--- src/rtl/sipo_deframer.sv ---
// Serial-in/parallel-out receiver: hunts for a start bit, shifts in a WIDTH-bit word MSB-first
// on i_en strobes and offers it with valid/ready. Define SIPO_PARITY_EN to add an even-parity bit.
module sipo_deframer #(
  parameter int WIDTH = 4
) (
  input  logic             i_clk,
  input  logic             i_rst,
  input  logic             i_s,
  input  logic             i_en,
  input  logic             i_ready,
  output logic [WIDTH-1:0] o_p,
  output logic             o_valid,
  output logic             o_busy,
  output logic             o_overrun,
  output logic             o_perr
);

  localparam int CW = $clog2(WIDTH);
  localparam logic [CW-1:0] LAST_BIT = CW'(WIDTH - 1);

  typedef enum logic [1:0] {
    IDLE,
    SHIFT,
    PARITY
  } state_t;

  state_t           state_q, state_d;
  logic [WIDTH-1:0] sh_q, sh_d;
  logic [CW-1:0]    cnt_q, cnt_d;
  logic             complete;
  logic [WIDTH-1:0] word;
`ifdef SIPO_PARITY_EN
  logic             perr_d;
  logic             perr_q;
`endif

  // NOTE: every signal written here gets a default first, so no path leaves it unassigned (no latch).
  always_comb begin
    state_d  = state_q;
    sh_d     = sh_q;
    cnt_d    = cnt_q;
    complete = 1'b0;
    word     = sh_q;
`ifdef SIPO_PARITY_EN
    perr_d   = 1'b0;
`endif
    if (i_en) begin
      unique case (state_q)
        IDLE: begin
          if (i_s) begin
            state_d = SHIFT;
            cnt_d   = '0;
          end
        end
        SHIFT: begin
          sh_d  = {sh_q[WIDTH-2:0], i_s};
          cnt_d = cnt_q + CW'(1);
          if (cnt_q == LAST_BIT) begin
`ifdef SIPO_PARITY_EN
            state_d = PARITY;
`else
            state_d  = IDLE;
            complete = 1'b1;
            word     = sh_d;
`endif
          end
        end
        PARITY: begin
          state_d = IDLE;
`ifdef SIPO_PARITY_EN
          // Even parity: data bits plus parity bit must XOR to zero.
          if (^{sh_q, i_s}) perr_d   = 1'b1;
          else              complete = 1'b1;
`endif
        end
        default: state_d = IDLE;
      endcase
    end
  end

  // NOTE: sequential state uses non-blocking assignments so all registers update together at the edge.
  always_ff @(posedge i_clk) begin
    if (i_rst) begin
      state_q <= IDLE;
      sh_q    <= '0;
      cnt_q   <= '0;
    end else begin
      state_q <= state_d;
      sh_q    <= sh_d;
      cnt_q   <= cnt_d;
    end
  end

  // Output word register with valid/ready handshake and sticky overrun.
  always_ff @(posedge i_clk) begin
    if (i_rst) begin
      o_p       <= '0;
      o_valid   <= 1'b0;
      o_overrun <= 1'b0;
    end else if (complete) begin
      if (!o_valid || i_ready) begin
        o_p     <= word;
        o_valid <= 1'b1;
      end else begin
        o_overrun <= 1'b1;
      end
    end else if (o_valid && i_ready) begin
      o_valid <= 1'b0;
    end
  end

`ifdef SIPO_PARITY_EN
  always_ff @(posedge i_clk) begin
    if (i_rst) perr_q <= 1'b0;
    else       perr_q <= perr_d;
  end
  assign o_perr = perr_q;
`else
  assign o_perr = 1'b0;
`endif

  assign o_busy = (state_q != IDLE);

endmodule

--- config.mk ---
export PLATFORM = ihp-sg13g2
export DESIGN_NAME = sipo_deframer
export DESIGN_NICKNAME = d
export VERILOG_FILES = /design/src/rtl/sipo_deframer.sv
export SDC_FILE = /design/constraint.sdc
export NUM_CORES = 1
export LEC_CHECK = 0
export BUFFER_PORTS_ARGS = -buffer_cell sg13g2_buf_4
export CORE_AREA = 20 20 83 86
export CTS_CLUSTER_SIZE = 8
export DETAILED_ROUTE_END_ITERATION = 8
export DIE_AREA = 0 0 103 106
export SLEW_MARGIN = 5
export SYNTH_ARGS = -nofsm -noshare
export SYNTH_HDL_FRONTEND = slang
export SYNTH_SLANG_ARGS = --single-unit
--- constraint.sdc ---
create_clock -name i_clk -period 1.1 [get_ports i_clk]
set_clock_uncertainty 0.05 [all_clocks]
set_input_delay 0.055 -clock i_clk [delete_from_list [all_inputs] [get_ports i_clk]]
set_output_delay 0.055 -clock i_clk [all_outputs]
set_load 0.005 [all_outputs]
--- ihp-sg13g2_excerpts/config.mk ---
# Excerpt of ihp-sg13g2/config.mk
# The design's config.mk overrides what is set with ?=.
export DONT_USE_CELLS += \
sg13g2_lgcp_1 \
sg13g2_sighold \
sg13g2_slgcp_1 \
sg13g2_dfrbp_2
export MIN_ROUTING_LAYER    ?= Metal2
export MAX_ROUTING_LAYER    ?= Metal5
--- ihp-sg13g2_excerpts/tech.lef ---
# Excerpt of ihp-sg13g2/lef/sg13g2_tech.lef
LAYER Metal1
  TYPE ROUTING ;
  DIRECTION HORIZONTAL ;
  PITCH 0.42 ;
  WIDTH 0.16 ;
END Metal1
LAYER Metal2
  TYPE ROUTING ;
  DIRECTION VERTICAL ;
  PITCH 0.48 ;
  WIDTH 0.20 ;
END Metal2
LAYER Metal3
  TYPE ROUTING ;
  DIRECTION HORIZONTAL ;
  PITCH 0.42 ;
  WIDTH 0.20 ;
END Metal3
LAYER Metal4
  TYPE ROUTING ;
  DIRECTION VERTICAL ;
  PITCH 0.48 ;
  WIDTH 0.20 ;
END Metal4
LAYER Metal5
  TYPE ROUTING ;
  DIRECTION HORIZONTAL ;
  PITCH 0.42 ;
  WIDTH 0.20 ;
END Metal5
# Excerpt of ihp-sg13g2/lef/sg13g2_stdcell.lef
SITE CoreSite
  CLASS CORE ;
  SIZE 0.48 BY 3.78 ;
END CoreSite
--- ihp-sg13g2_excerpts/setRC.tcl ---
# Excerpt of ihp-sg13g2/setRC.tcl
# Resistance in kohm and capacitance in pF, per um of wire. Final timing uses extracted values instead.
set_layer_rc -layer Metal2 -resistance 2.53519E-03 -capacitance 1.69121E-04
set_layer_rc -layer Metal3 -resistance 1.54329E-03 -capacitance 1.82832E-04
set_layer_rc -layer Metal4 -resistance 6.31424E-04 -capacitance 1.66454E-04
set_layer_rc -layer Metal5 -resistance 6.84051E-04 -capacitance 8.57431E-05
set_wire_rc -signal -resistance 2.07259E-03 -capacitance 1.73072E-04
set_wire_rc -clock -resistance 2.48603E-03 -capacitance 1.44812E-04
--- ihp-sg13g2_excerpts/cells.lib ---
/* Excerpt of the cell library that the flow read, with its values unchanged. Cells: for some kinds
   of gate, the type with the most total area after synthesis of run 1. It also covers part of the
   worst setup path after synthesis of run 1. Delay tables are given for some arcs of that path, cut
   to the rows and columns near its slews and loads. The other tables are samples, cut to their
   first index points. Other cells, attributes and tables are omitted. */
/* ihp-sg13g2/lib/sg13g2_stdcell_typ_1p20V_25C.lib */
library (sg13g2_stdcell_typ_1p20V_25C) {
  delay_model : table_lookup;
  capacitive_load_unit (1,pf);
  leakage_power_unit : "1pW";
  time_unit : "1ns";
  voltage_unit : "1V";
  input_threshold_pct_fall : 50;
  input_threshold_pct_rise : 50;
  nom_temperature : 25;
  nom_voltage : 1.2;
  output_threshold_pct_fall : 50;
  output_threshold_pct_rise : 50;
  slew_lower_threshold_pct_fall : 20;
  slew_lower_threshold_pct_rise : 20;
  slew_upper_threshold_pct_fall : 80;
  slew_upper_threshold_pct_rise : 80;
  operating_conditions (sg13g2_stdcell_typ_1p20V_25C) {
    process : 1;
    temperature : 25;
    voltage : 1.2;
  }
  lu_table_template (TIMING_DELAY_7x7ds1) {
    variable_1 : input_net_transition;
    variable_2 : total_output_net_capacitance;
  }
  power_lut_template (passive_POWER_7x1ds1) {
    variable_1 : input_transition_time;
  }
  cell (sg13g2_a21oi_1) {
    area : 9.072;
    cell_leakage_power : 114.477;
    pin (Y) {
      direction : "output";
      function : "!((A1*A2)+B1)";
      timing () {
        related_pin : "A2";
        timing_sense : negative_unate;
        timing_type : combinational;
        cell_fall (TIMING_DELAY_7x7ds1) {
          index_1 ("0.0186, 0.0966");
          index_2 ("0.001, 0.0234");
          values ( \
            "0.0437264, 0.138243", \
            "0.0725252, 0.175583" \
          );
        }
      }
    }
    pin (A1) {
      direction : "input";
      capacitance : 0.00301392;
    }
    pin (A2) {
      direction : "input";
      capacitance : 0.00304949;
    }
    pin (B1) {
      direction : "input";
      capacitance : 0.00287829;
    }
  }
  cell (sg13g2_dfrbpq_1) {
    area : 48.9888;
    cell_leakage_power : 510.516;
    pin (Q) {
      direction : "output";
      function : "IQ";
      timing () {
        related_pin : "CLK";
        timing_sense : non_unate;
        timing_type : rising_edge;
        cell_rise (TIMING_DELAY_7x7ds1) {
          index_1 ("0.0186, 0.0966, 0.174");
          index_2 ("0.001, 0.0234, 0.039");
          values ( \
            "0.156312, 0.221556, 0.264872", \
            "0.193883, 0.259702, 0.303134", \
            "0.219552, 0.28525, 0.328671" \
          );
        }
      }
    }
    pin (CLK) {
      direction : "input";
      capacitance : 0.00276968;
      internal_power () {
        rise_power (passive_POWER_7x1ds1) {
          index_1 ("0.0186, 0.0966");
          values ( \
            "0.0110468, 0.0106605" \
          );
        }
      }
    }
    pin (D) {
      direction : "input";
      capacitance : 0.00141962;
    }
    pin (RESET_B) {
      direction : "input";
      capacitance : 0.00508666;
    }
    ff (IQ,IQN) {
      clear : "RESET_B'";
      clocked_on : "CLK";
      next_state : "D";
    }
  }
  cell (sg13g2_mux2_1) {
    area : 18.144;
    cell_leakage_power : 246.339;
    pin (X) {
      direction : "output";
      function : "(!S*A0)+(S*A1)";
    }
    pin (A0) {
      direction : "input";
      capacitance : 0.00278055;
    }
    pin (A1) {
      direction : "input";
      capacitance : 0.00288461;
    }
    pin (S) {
      direction : "input";
      capacitance : 0.00505031;
    }
  }
  cell (sg13g2_nand2_1) {
    area : 7.2576;
    cell_leakage_power : 81.2456;
    pin (Y) {
      direction : "output";
      function : "!(A*B)";
    }
    pin (A) {
      direction : "input";
      capacitance : 0.00288593;
    }
    pin (B) {
      direction : "input";
      capacitance : 0.00297812;
    }
  }
  cell (sg13g2_nand4_1) {
    area : 10.8864;
    pin (Y) {
      direction : "output";
      function : "!(A*B*C*D)";
      timing () {
        related_pin : "B";
        timing_sense : negative_unate;
        timing_type : combinational;
        cell_fall (TIMING_DELAY_7x7ds1) {
          index_1 ("0.0966, 0.174");
          index_2 ("0.001, 0.0234");
          values ( \
            "0.0971045, 0.281225", \
            "0.115536, 0.311595" \
          );
        }
      }
    }
    pin (A) {
      direction : "input";
      capacitance : 0.00287103;
    }
    pin (B) {
      direction : "input";
      capacitance : 0.00301034;
    }
    pin (C) {
      direction : "input";
      capacitance : 0.00302907;
    }
    pin (D) {
      direction : "input";
      capacitance : 0.00299934;
    }
  }
  cell (sg13g2_o21ai_1) {
    area : 9.072;
    cell_leakage_power : 126.64;
    pin (Y) {
      direction : "output";
      function : "!((A1+A2)*B1)";
      timing () {
        related_pin : "A1";
        timing_sense : negative_unate;
        timing_type : combinational;
        cell_rise (TIMING_DELAY_7x7ds1) {
          index_1 ("0.0966, 0.174, 0.3294");
          index_2 ("0.001, 0.0234");
          values ( \
            "0.0953483, 0.256032", \
            "0.113884, 0.283765", \
            "0.14018, 0.334521" \
          );
        }
      }
    }
    pin (A1) {
      direction : "input";
      capacitance : 0.00337155;
    }
    pin (A2) {
      direction : "input";
      capacitance : 0.0033406;
    }
    pin (B1) {
      direction : "input";
      capacitance : 0.00320963;
    }
  }
}
; ---- Cells and area after synthesis of run 1, for the excerpt's cell types
[synth_cell_usage]
columns = lib_cell, n, area_um2
row1 = dfrbpq_1, 12, 587.9
row2 = a21oi_1, 11, 99.8
row3 = nand2_1, 8, 58.1
row4 = o21ai_1, 5, 45.4
row5 = mux2_1, 1, 18.1
row6 = nand4_1, 1, 10.9
row7 = other types (14), 20, 181.4
row8 = all cells, 58, 1001.5

; ---- Cell delays on the worst setup path before layout of run 1
; OpenSTA, ideal clock, no wires.
[synth_path_start]
kind = register to register
launch_clock_arrival_ns = 0.0000
[synth_path_arcs]
columns = lib_cell, arc, edge_in_out, input_transition_ns, fanout, output_load_pF, cell_delay_ns
row1 = dfrbpq_1, CLK -> Q, rise -> rise, 0.0000, 8, 0.0254, 0.2181
row2 = nand4_1, B -> Y, rise -> fall, 0.1113, 5, 0.0162, 0.2267
row3 = o21ai_1, A1 -> Y, fall -> rise, 0.2129, 1, 0.0031, 0.1369
row4 = a21oi_1, A2 -> Y, rise -> fall, 0.0874, 1, 0.0014, 0.0711
[synth_path_end]
arrival_ns = 0.6529
required_time_ns = 0.9249
slack_ns = 0.2720

==> results of run 1 <==
cells by family after synthesis:
group	share of synthesized area (%)
other	1.45
buffers and inverters	2.90
flip-flops	58.7
AND/OR/NAND/NOR	19.4
AO/OA/AOI/OAI	15.8
multiplexers	1.81
power by group through the flow:
| stage | clock network (uW) | registers [uW] | logic [uW] |
|---|---|---|---|
| finish | 137 | 596 | 34.8 |
| global route | 160 | 594 | 40.2 |
| CTS | 144 | 595 | 34.5 |
| detailed placement | 0 | 607 | 32.2 |
| global placement | 0 | 607 | 32.7 |
| floorplan | 0 | 606 | 17.1 |
stage by stage:
stage	setup slack, ps	hold slack [ps]	power (uW)	instances	cell area [um2]
2_1_floorplan	272	57.7	624	69	1080
3_3_place_gp	203	156	640	78	1220
3_5_place_dp	176	155	640	78	1220
4_1_cts	148	16.4	774	82	1270
5_1_grt	76.6	25.8	795	82	1270
6_report	160	20.8	768	82	1270
state kept, by name (all words and copies together), names as in the netlist:
signal	flops
o_p	4
o_valid	1
sh_q	3
state_q	1
o_overrun	1
cnt_q	2
worst reg2reg max path: stages (launching register included):
cell      delay (ps)
dfrbpq_1         270
nand4_1          270
o21ai_1          150
a21oi_1           80
layer usage:
layer / routed length (um) / up-vias
Metal1: - / 243
Metal2: 919 / 177
Metal3: 633 / 4
Metal4: 10 / 0
Metal5: 0 / -
timing repair:
item,4_1_cts,5_1_grt
setup endpoints to repair,0,0
hold buffers,1,0
hold endpoints to repair,5,0
cell usage after synthesis (all sizes together):
| cell | n | area [um2] |
|---|---|---|
| dfrbpq | 12 | 588 |
| a21oi | 11 | 99.8 |
| nand2 | 8 | 58.1 |
| o21ai | 5 | 45.4 |
| nand3 | 4 | 36.3 |
| buf | 3 | 23.6 |
| nand2b | 2 | 18.1 |
| nor2b | 2 | 18.1 |
| a21o | 1 | 12.7 |
| and2 | 1 | 9.07 |
| and4 | 1 | 14.5 |
| inv | 1 | 5.44 |
| mux2 | 1 | 18.1 |
| nand3b | 1 | 12.7 |
| nand4 | 1 | 10.9 |
| nor2 | 1 | 7.26 |
| nor3 | 1 | 9.07 |
| tiehi | 1 | 7.26 |
| tielo | 1 | 7.26 |
path summary, 6_finish.rpt:
kind	startpoint	end	cells past startpoint
worst max-delay path	state_q[0]	o_p[1]	3
worst min register to register	o_overrun	o_overrun	2
worst max register to register	state_q[0]	o_p[1]	3
worst min-delay path	i_s	o_p[0]	3
final cells by class:
| type | instances | area, um2 |
|---|---|---|
| tie | 13 | 94.3 |
| fill | 255 | 2510 |
| clock buffer | 3 | 27.2 |
| inverter | 1 | 5.44 |
| multi-input combinational | 40 | 370 |
| timing repair buffer | 13 | 183 |
| sequential | 12 | 588 |
==> results.ini, run 1 <==
[cts]
cts.clk_slew.worst_paths_ps = 70
htree_levels = 1
cts_tree = built
post_cts_resized = 0
cts-root-buf = buf_2
clock-sinks = 12
clock_latency_ps = 170
cts_setup_buffers = 0
cts_buffers = 3
clockBufferDepth = 2

[layout]
fin_nets = 89
syn2layout_area_growth_pct = 26.6
most-common-layout-cells = dfrbpq_1 (12), tiehi (12), a21oi_1 (11), buf_4 (11), nand2_1 (8)
drive_gt1_share_pct = 17.1
n_antenna_cell = 0
postLayoutCoreUtil_pct = 33.6

[floorplan]
nWellTaps = 0
dieArea_mm2 = 0.0109
std_cell_rows = 16
die_w_um = 103
die_height_um = 106
initial_utilization_pct = 26.5
pin_count = 13
core_mm2 = 0.00377

[critical_path]
critPathKind = register to register
start_kind = register
critPathRequiredTime_ps = 1100
path_cells = nand4_1 -> o21ai_1 -> a21oi_1
slowest_delay_ps = 270
critPathSlowestCell = dfrbpq_1
arrival_ps = 940
cp_top_family = flip-flops
worst-r2r-setup-slack_ps = 160
cp-end-kind = register
critPathBufInv = 0
crit_fanout = 8

[sta]
setup_viol = 0
worstMarginPinSlew_ps = 253
post-route-min-period_ps = 940
finalMaxSlewViolations = 0
drv_fanout = 0
report.final.hold_viol_count = 0
setup_tns_ps = 0
fmaxAchievable_mhz = 1060
fin_crit_sh_pct = 85.4
rsz0062_at_grt = false
slew_headroom_pct = 89.9

[global_route]
grt.metal4_usage_pct = 0
grt_usage_pct = 2.39
grt_pass1_wl_mm = 2.76
top_usage_layer = Metal2
grtUsagemetal2_pct = 6.85
grt_overflow = 0
grt_max_degree = 9
grt_pass1_vias = 469
use_metal3_pct = 3.26
antenna_found_initial = 0

[pwr]
internal_power_uw = 664
p_sw_uw = 104
p_seq_share_pct = 77.6
p_comb_share_pct = 4.5
swShare_pct = 13.6
leakage_uw = 0.160
p_clk_share_pct = 17.9
peakVddDrop_mv = 2.59
powerDensity_mw_per_mm2 = 606

[routing]
detail-route-antenna-nets = 0
drc = 0
post_drt_via_cell_ratio = 5.17
vias = 424
drtIter0Drc = 42
wl_mm = 1.56
routedWlPerCell_um = 19.1
first_pass_iters = 2

[place]
dp_hpwl_mm = 1.30
gp_congestion = 0.474
port_buffers = 11

[logic_synthesis]
syn_avg_cell_area_um2 = 17.3
yosys_warnings = 1
syn_inst = 58
yosysUniqueCellTypes = 20
ys_ff_latch = 12
netlist_area_mm2 = 0.00100
yosysSeqAreaShare_pct = 58.7

[flow_run]
cap_viol_max_count = 0

[worst_hold_path]
hold_class = input port to register

[status]
status = finished clean

(Power assumes the default switching activity.)
==> inputs of run 2 (changes only) <==
Settings changed: ABC_AREA set to 1.
==> results.ini, run 2 <==
[status]
status = finished clean

[cts]
post_cts_resized = 0  ; unchanged
cts-root-buf = buf_2
cts_setup_buffers = 0  ; unchanged
clock_latency_ps = 170  ; about the same
cts_buffers = 3  ; unchanged
cts.clk_slew.worst_paths_ps = 60  ; about the same
clock-sinks = 12  ; unchanged
htree_levels = 1  ; unchanged
cts_tree = built
clockBufferDepth = 2  ; unchanged

[routing]
drtIter0Drc = 56  ; +33%
metal4_length_um = 20  ; +100%
drc = 0  ; unchanged
wl_metal2_um = 847  ; -7.8%
first_pass_iters = 3  ; +1
vias = 426  ; +0.47%
dr_wl_metal3_um = 750  ; +18%
detail-route-antenna-nets = 0  ; unchanged
wl_mm = 1.62  ; +3.5%
top_layer = Metal4
routedWlPerCell_um = 18.0  ; -5.7%
post_drt_via_cell_ratio = 4.73  ; -8.5%

[place]
gp_congestion = 0.476  ; +0.38%
pre_cts_ws_ps = 166  ; -9.66 ps
dp_hpwl_mm = 1.33  ; +1.9%
placed_cell_area_mm2 = 0.00125  ; +2.1%
port_buffers = 11  ; unchanged

[logic_synthesis]
yosys.area_share.simple_pct = 25.5  ; +6.1 points
post-synth-top-count-cell = dfrbpq_1
syn_inst = 65  ; +12%
synth_comb_area_leader = simple AND/OR/NAND/NOR gates
synth_area_leaders = dfrbpq_1 (58%), a21oi_1 (6.2%), nand2b_1 (5.3%), inv_1 (4.8%), nor2b_1 (4.5%)
synth-xor-area-share_pct = 0  ; unchanged
ys_ff_latch = 12  ; unchanged
netlist_area_mm2 = 0.00102  ; +1.6%
yosys_warnings = 1  ; unchanged
syn_avg_cell_area_um2 = 15.7  ; -9.3%
yosysUniqueCellTypes = 15  ; -25%
synth_common_cells = dfrbpq_1 (12), inv_1 (9), a21oi_1 (7)
synth_top_area_cell = dfrbpq_1
synth-main-ff-cell = dfrbpq_1
yosysSeqAreaShare_pct = 57.8  ; -0.94 points
synth_top_cell_area_share_pct = 57.8  ; -0.94 points
synth_compound_area_share_pct = 9.80  ; -6.0 points
synthMuxAreaShare_pct = 0  ; -1.8 points

[layout]
final_area_mm2 = 0.00129  ; +2.0%
syn2layout_area_growth_pct = 27.1
n_antenna_cell = 0  ; unchanged
largest_reg_flops = 4  ; unchanged
most-common-layout-cells = dfrbpq_1 (12), tiehi (12), buf_4 (11)
top_regs = o_p (4), sh_q (3), cnt_q (2)
regMostFlops = o_p
fin_nets = 97  ; +9.0%
drive_gt1_share_pct = 18.9  ; +1.8 points

[global_route]
grt_pass1_wl_mm = 2.61  ; -5.5%
grt_max_degree = 9  ; unchanged
grt_pass1_vias = 420  ; -10%
grt_overflow = 0  ; unchanged
grt_usage_pct = 2.34  ; -0.048 points
antenna_found_initial = 0  ; unchanged

[pwr]
peakVddDrop_mv = 4.75  ; +83%
p_sw_uw = 113  ; +8.6%
p_seq_share_pct = 76.6  ; -1.0 points
p_comb_share_pct = 5.5  ; +1.0 points
p_clk_share_pct = 17.9  ; about the same
leakage_uw = 0.159  ; -0.37%
swShare_pct = 14.4  ; +0.85 points
finalPower_uw = 785  ; +2.2%
internal_power_uw = 672  ; +1.2%
powerDensity_mw_per_mm2 = 607  ; +0.20%

[sta]
worstMarginPinSlew_ps = 177  ; -75.8 ps
fmaxAchievable_mhz = 1050  ; -1.6%
rsz0062_at_grt = false
setup_tns_ps = 0  ; unchanged
report.final.hold_viol_count = 0  ; unchanged
setup_viol = 0  ; unchanged
post-route-min-period_ps = 955  ; +15.1 ps
finalMaxSlewViolations = 0  ; unchanged
fin_crit_sh_pct = 86.8  ; +1.4 points
drv_fanout = 0  ; unchanged
setup_ws_ps = 145  ; -15.1 ps
slew_headroom_pct = 92.9  ; +3.0 points
hold_slack_ps = 43.2  ; +22.5 ps

[critical_path]
path_cells = nand2_2 -> nor2_2 -> nand2_2 -> nand2b_1 -> nor2b_1
critPathKind = register to register
critPathSlowestCell = dfrbpq_1
cp-end-kind = register
slowest_delay_ps = 240  ; -30 ps
start_kind = register
crit_fanout = 8  ; unchanged
arrival_ps = 960  ; +20 ps
cp_common_cell = nand2_2
critPathRequiredTime_ps = 1100  ; about the same

[floorplan]
initial_utilization_pct = 27.0  ; +0.43 points
core_mm2 = 0.00377  ; unchanged
dieArea_mm2 = 0.0109  ; unchanged
nWellTaps = 0  ; unchanged
std_cell_rows = 16  ; unchanged
die_height_um = 106  ; unchanged
pin_count = 13  ; unchanged
die_w_um = 103  ; unchanged

[worst_hold_path]
hold_class = input port to register

[flow_run]
cap_viol_max_count = 0  ; unchanged

## run 2: cell types whose count changed after synthesis, moves of 2 or more
cell and delta:
nor2b_1 +3, inv_1 +8, a21oi_1 -4, nor2_1 +3, nand2_1 -2, nand2_2 +2, nand2b_1 +4
## run 2: path summary, 6_finish.rpt
kind | startpoint | to | slack, ps | cells past startpoint
worst max-delay path | state_q[0] | o_p[1] | 150 | 5
worst min-delay path | i_s | state_q[0] | 40 | 3
worst max register to register | state_q[0] | o_p[1] | 150 | 5
worst min register to register | o_overrun | o_overrun | 250 | 2
## run 2: logic make-up (layout without fill, tap and decap cells)
kind of cell	Yosys count	after routing
AO/OA/AOI/OAI	11	11
flip-flops	12	12
other	2	13
AND/OR/NAND/NOR	30	30
buffers and inverters	10	24
## run 2: final cells by class
class	instances	area (um2)
Inverter	9	49.0
Tie cell	13	94.3
Clock buffer	3	27.2
Sequential cell	12	588
Multi-Input combinational cell	41	359
Fill cell	259	2480
Timing Repair Buffer	12	176
## run 2: timing repair
action,CTS,global route
hold buffers,1,0
hold endpoints to repair,3,0
endpoints found under the setup margin,0,0
## run 2: stage by stage
stage | util [%] | std cells
2_1_floorplan | - | 76
3_3_place_gp | 33.1 | 86
3_5_place_dp | 33.1 | 86
4_1_cts | 34.3 | 90
5_1_grt | 34.3 | 90
6_report | 34.3 | 90
## run 2: worst max-delay path, delay by kind of cell (launching register included)
kind | cells | cell delay (ps)
AND/OR/NAND/NOR | 5 | 550
flip-flops | 1 | 240
## run 2: per-layer routing
| metal | up-vias | global-route usage (%) |
|---|---|---|
| Metal5 | - | 0 |
| Metal4 | 0 | 0 |
| Metal1 | 253 | - |
| Metal3 | 4 | 3.98 |
| Metal2 | 169 | 5.61 |
## run 2: power by group through the flow
stage	Combinational (uW)	Sequential, uW	Clock [uW]
after global routing	49.6	600	164
after detailed placement	41.2	613	0
after CTS	43.5	601	147
after floorplan	23.7	613	0
final	43.4	602	140
after global placement	40.6	613	0
==> inputs of run 3 (changes only) <==
Settings changed: CORE_AREA 20 20 83 86 to not set, CORE_MARGIN set to 20, CORE_UTILIZATION set to 25, DIE_AREA 0 0 103 106 to not set.
==> results.ini, run 3 (synthesis results as in run 2) <==
[sta]
post-route-min-period_ps = 972  ; +17.7 ps
setup_tns_ps = 0  ; unchanged
setup_ws_ps = 128  ; -17.7 ps
fin_crit_sh_pct = 88.4  ; +1.6 points
setup_viol = 0  ; unchanged
fmaxAchievable_mhz = 1030  ; -1.8%
hold_slack_ps = 39.6  ; -3.63 ps
drv_fanout = 0  ; unchanged
worstMarginPinSlew_ps = 191  ; +14.0 ps
report.final.hold_viol_count = 0  ; unchanged
rsz0062_at_grt = false
slew_headroom_pct = 92.4  ; -0.56 points
finalMaxSlewViolations = 0  ; unchanged

[floorplan]
nWellTaps = 0  ; unchanged
dieArea_mm2 = 0.0108  ; -1.3%
std_cell_rows = 16  ; unchanged
die_height_um = 104  ; -2.1%
initial_utilization_pct = 26.6  ; -0.41 points
die_w_um = 104  ; +0.79%
core_mm2 = 0.00383  ; +1.5%
pin_count = 13  ; unchanged

[critical_path]
start_kind = register
arrival_ps = 990  ; +30 ps
worst-r2r-setup-slack_ps = 130  ; -20 ps
critPathSlowestCell = dfrbpq_1
critPathRequiredTime_ps = 1110  ; about the same
ff2ff_path_depth = 6  ; +1
slowest_delay_ps = 250  ; about the same
critPathKind = register to register
crit_fanout = 8  ; unchanged
path_cells = nand2_2 -> nor2_2 -> buf_1 -> nand3_1 -> nand2_1 -> nor2b_1
cp-end-kind = register

[status]
status = finished clean

[place]
pre_cts_ws_ps = 123  ; -43.4 ps
gp_congestion = 0.476  ; about the same
dp_hpwl_mm = 1.29  ; -3.2%
port_buffers = 11  ; unchanged

[layout]
drive_gt1_share_pct = 18.1  ; -0.80 points
largest_reg_flops = 4  ; unchanged
top_regs = o_p (4), sh_q (3), cnt_q (2)
most-common-layout-cells = dfrbpq_1 (12), tiehi (12), buf_4 (11)
postLayoutCoreUtil_pct = 34.5  ; +0.24 points
regMostFlops = o_p
fin_nets = 101  ; +4.1%
n_antenna_cell = 0  ; unchanged
syn2layout_area_growth_pct = 29.9

[cts]
clock-sinks = 12  ; unchanged
clockBufferDepth = 2  ; unchanged
cts.clk_slew.worst_paths_ps = 70  ; about the same
cts_tree = built
post_cts_resized = 0  ; unchanged
htree_levels = 1  ; unchanged
cts-root-buf = buf_2
cts_buffers = 3  ; unchanged
clock_latency_ps = 170  ; about the same

[global_route]
grt_max_degree = 9  ; unchanged
grt_pass1_vias = 460  ; +9.5%
grt_usage_pct = 2.32  ; -0.023 points
antenna_found_initial = 0  ; unchanged
grt_pass1_wl_mm = 2.64  ; +0.84%
grt_overflow = 0  ; unchanged

[pwr]
peakVddDrop_mv = 2.79  ; -41%
powerDensity_mw_per_mm2 = 595  ; -2.0%
leakage_uw = 0.163  ; +2.0%
finalPower_uw = 787  ; +0.15%

[routing]
post_drt_via_cell_ratio = 4.87  ; +2.9%
first_pass_iters = 4  ; +1
drtIter0Drc = 33  ; -41%
vias = 458  ; +7.5%
wl_mm = 1.64  ; +1.1%
drc = 0  ; unchanged
detail-route-antenna-nets = 0  ; unchanged
routedWlPerCell_um = 17.4  ; -3.2%

[worst_hold_path]
whs_path_depth = 3  ; unchanged
hold_class = input port to register

[flow_run]
cap_viol_max_count = 0  ; unchanged

-- run 3: cell types whose count changed in the layout (fill, tap and decap cells not counted) --
cell | previous run | this run
buf_1 | 0 | 4
-- run 3: per-stage QoR --
stage / std cells / area, um2
2_1_floorplan: 76 / 1100
3_3_place_gp: 86 / 1250
3_5_place_dp: 86 / 1250
4_1_cts: 90 / 1290
5_1_grt: 94 / 1320
6_report: 94 / 1320
-- run 3: power breakdown --
part	total [uW]	internal, uW	switching, uW
Sequential	602	598	4.44
Combinational	43.1	19.6	23.5
Clock	141	54.6	86.6
-- run 3: per-layer routing --
| layer | GRT usage [%] | up-vias | routed length, um |
|---|---|---|---|
| Metal5 | 0 | - | 0 |
| Metal3 | 3.51 | 8 | 701 |
| Metal1 | - | 259 | - |
| Metal2 | 6.10 | 191 | 884 |
| Metal4 | 0 | 0 | 49 |
-- run 3: final cells by class --
type / instances / area (um2)
Clock buffer: 3 / 27.2
Fill cell: 254 / 2510
Inverter: 9 / 49.0
Multi-Input combinational cell: 41 / 359
Sequential cell: 12 / 588
Tie cell: 13 / 94.3
Timing Repair Buffer: 16 / 205
-- run 3: final timing paths --
| check | startpoint | to |
|---|---|---|
| max | state_q[0] | o_p[1] |
| min reg2reg | o_overrun | o_overrun |
| max reg2reg | state_q[0] | o_p[1] |
| min | i_s | state_q[0] |
-- run 3: repair_timing --
| item | in CTS | in global routing |
|---|---|---|
| setup endpoints to repair | 0 | 1 |
| hold buffers | 1 | 0 |
| setup buffers | 0 | 4 |
| hold endpoints to repair | 3 | 0 |
-- run 3: worst max-delay path: cells and delay by family, from the launching register on --
kind / cells / cell delay (ps)
buffers and inverters: 1 / 110
DFF: 1 / 250
and+or+nand+nor: 5 / 450
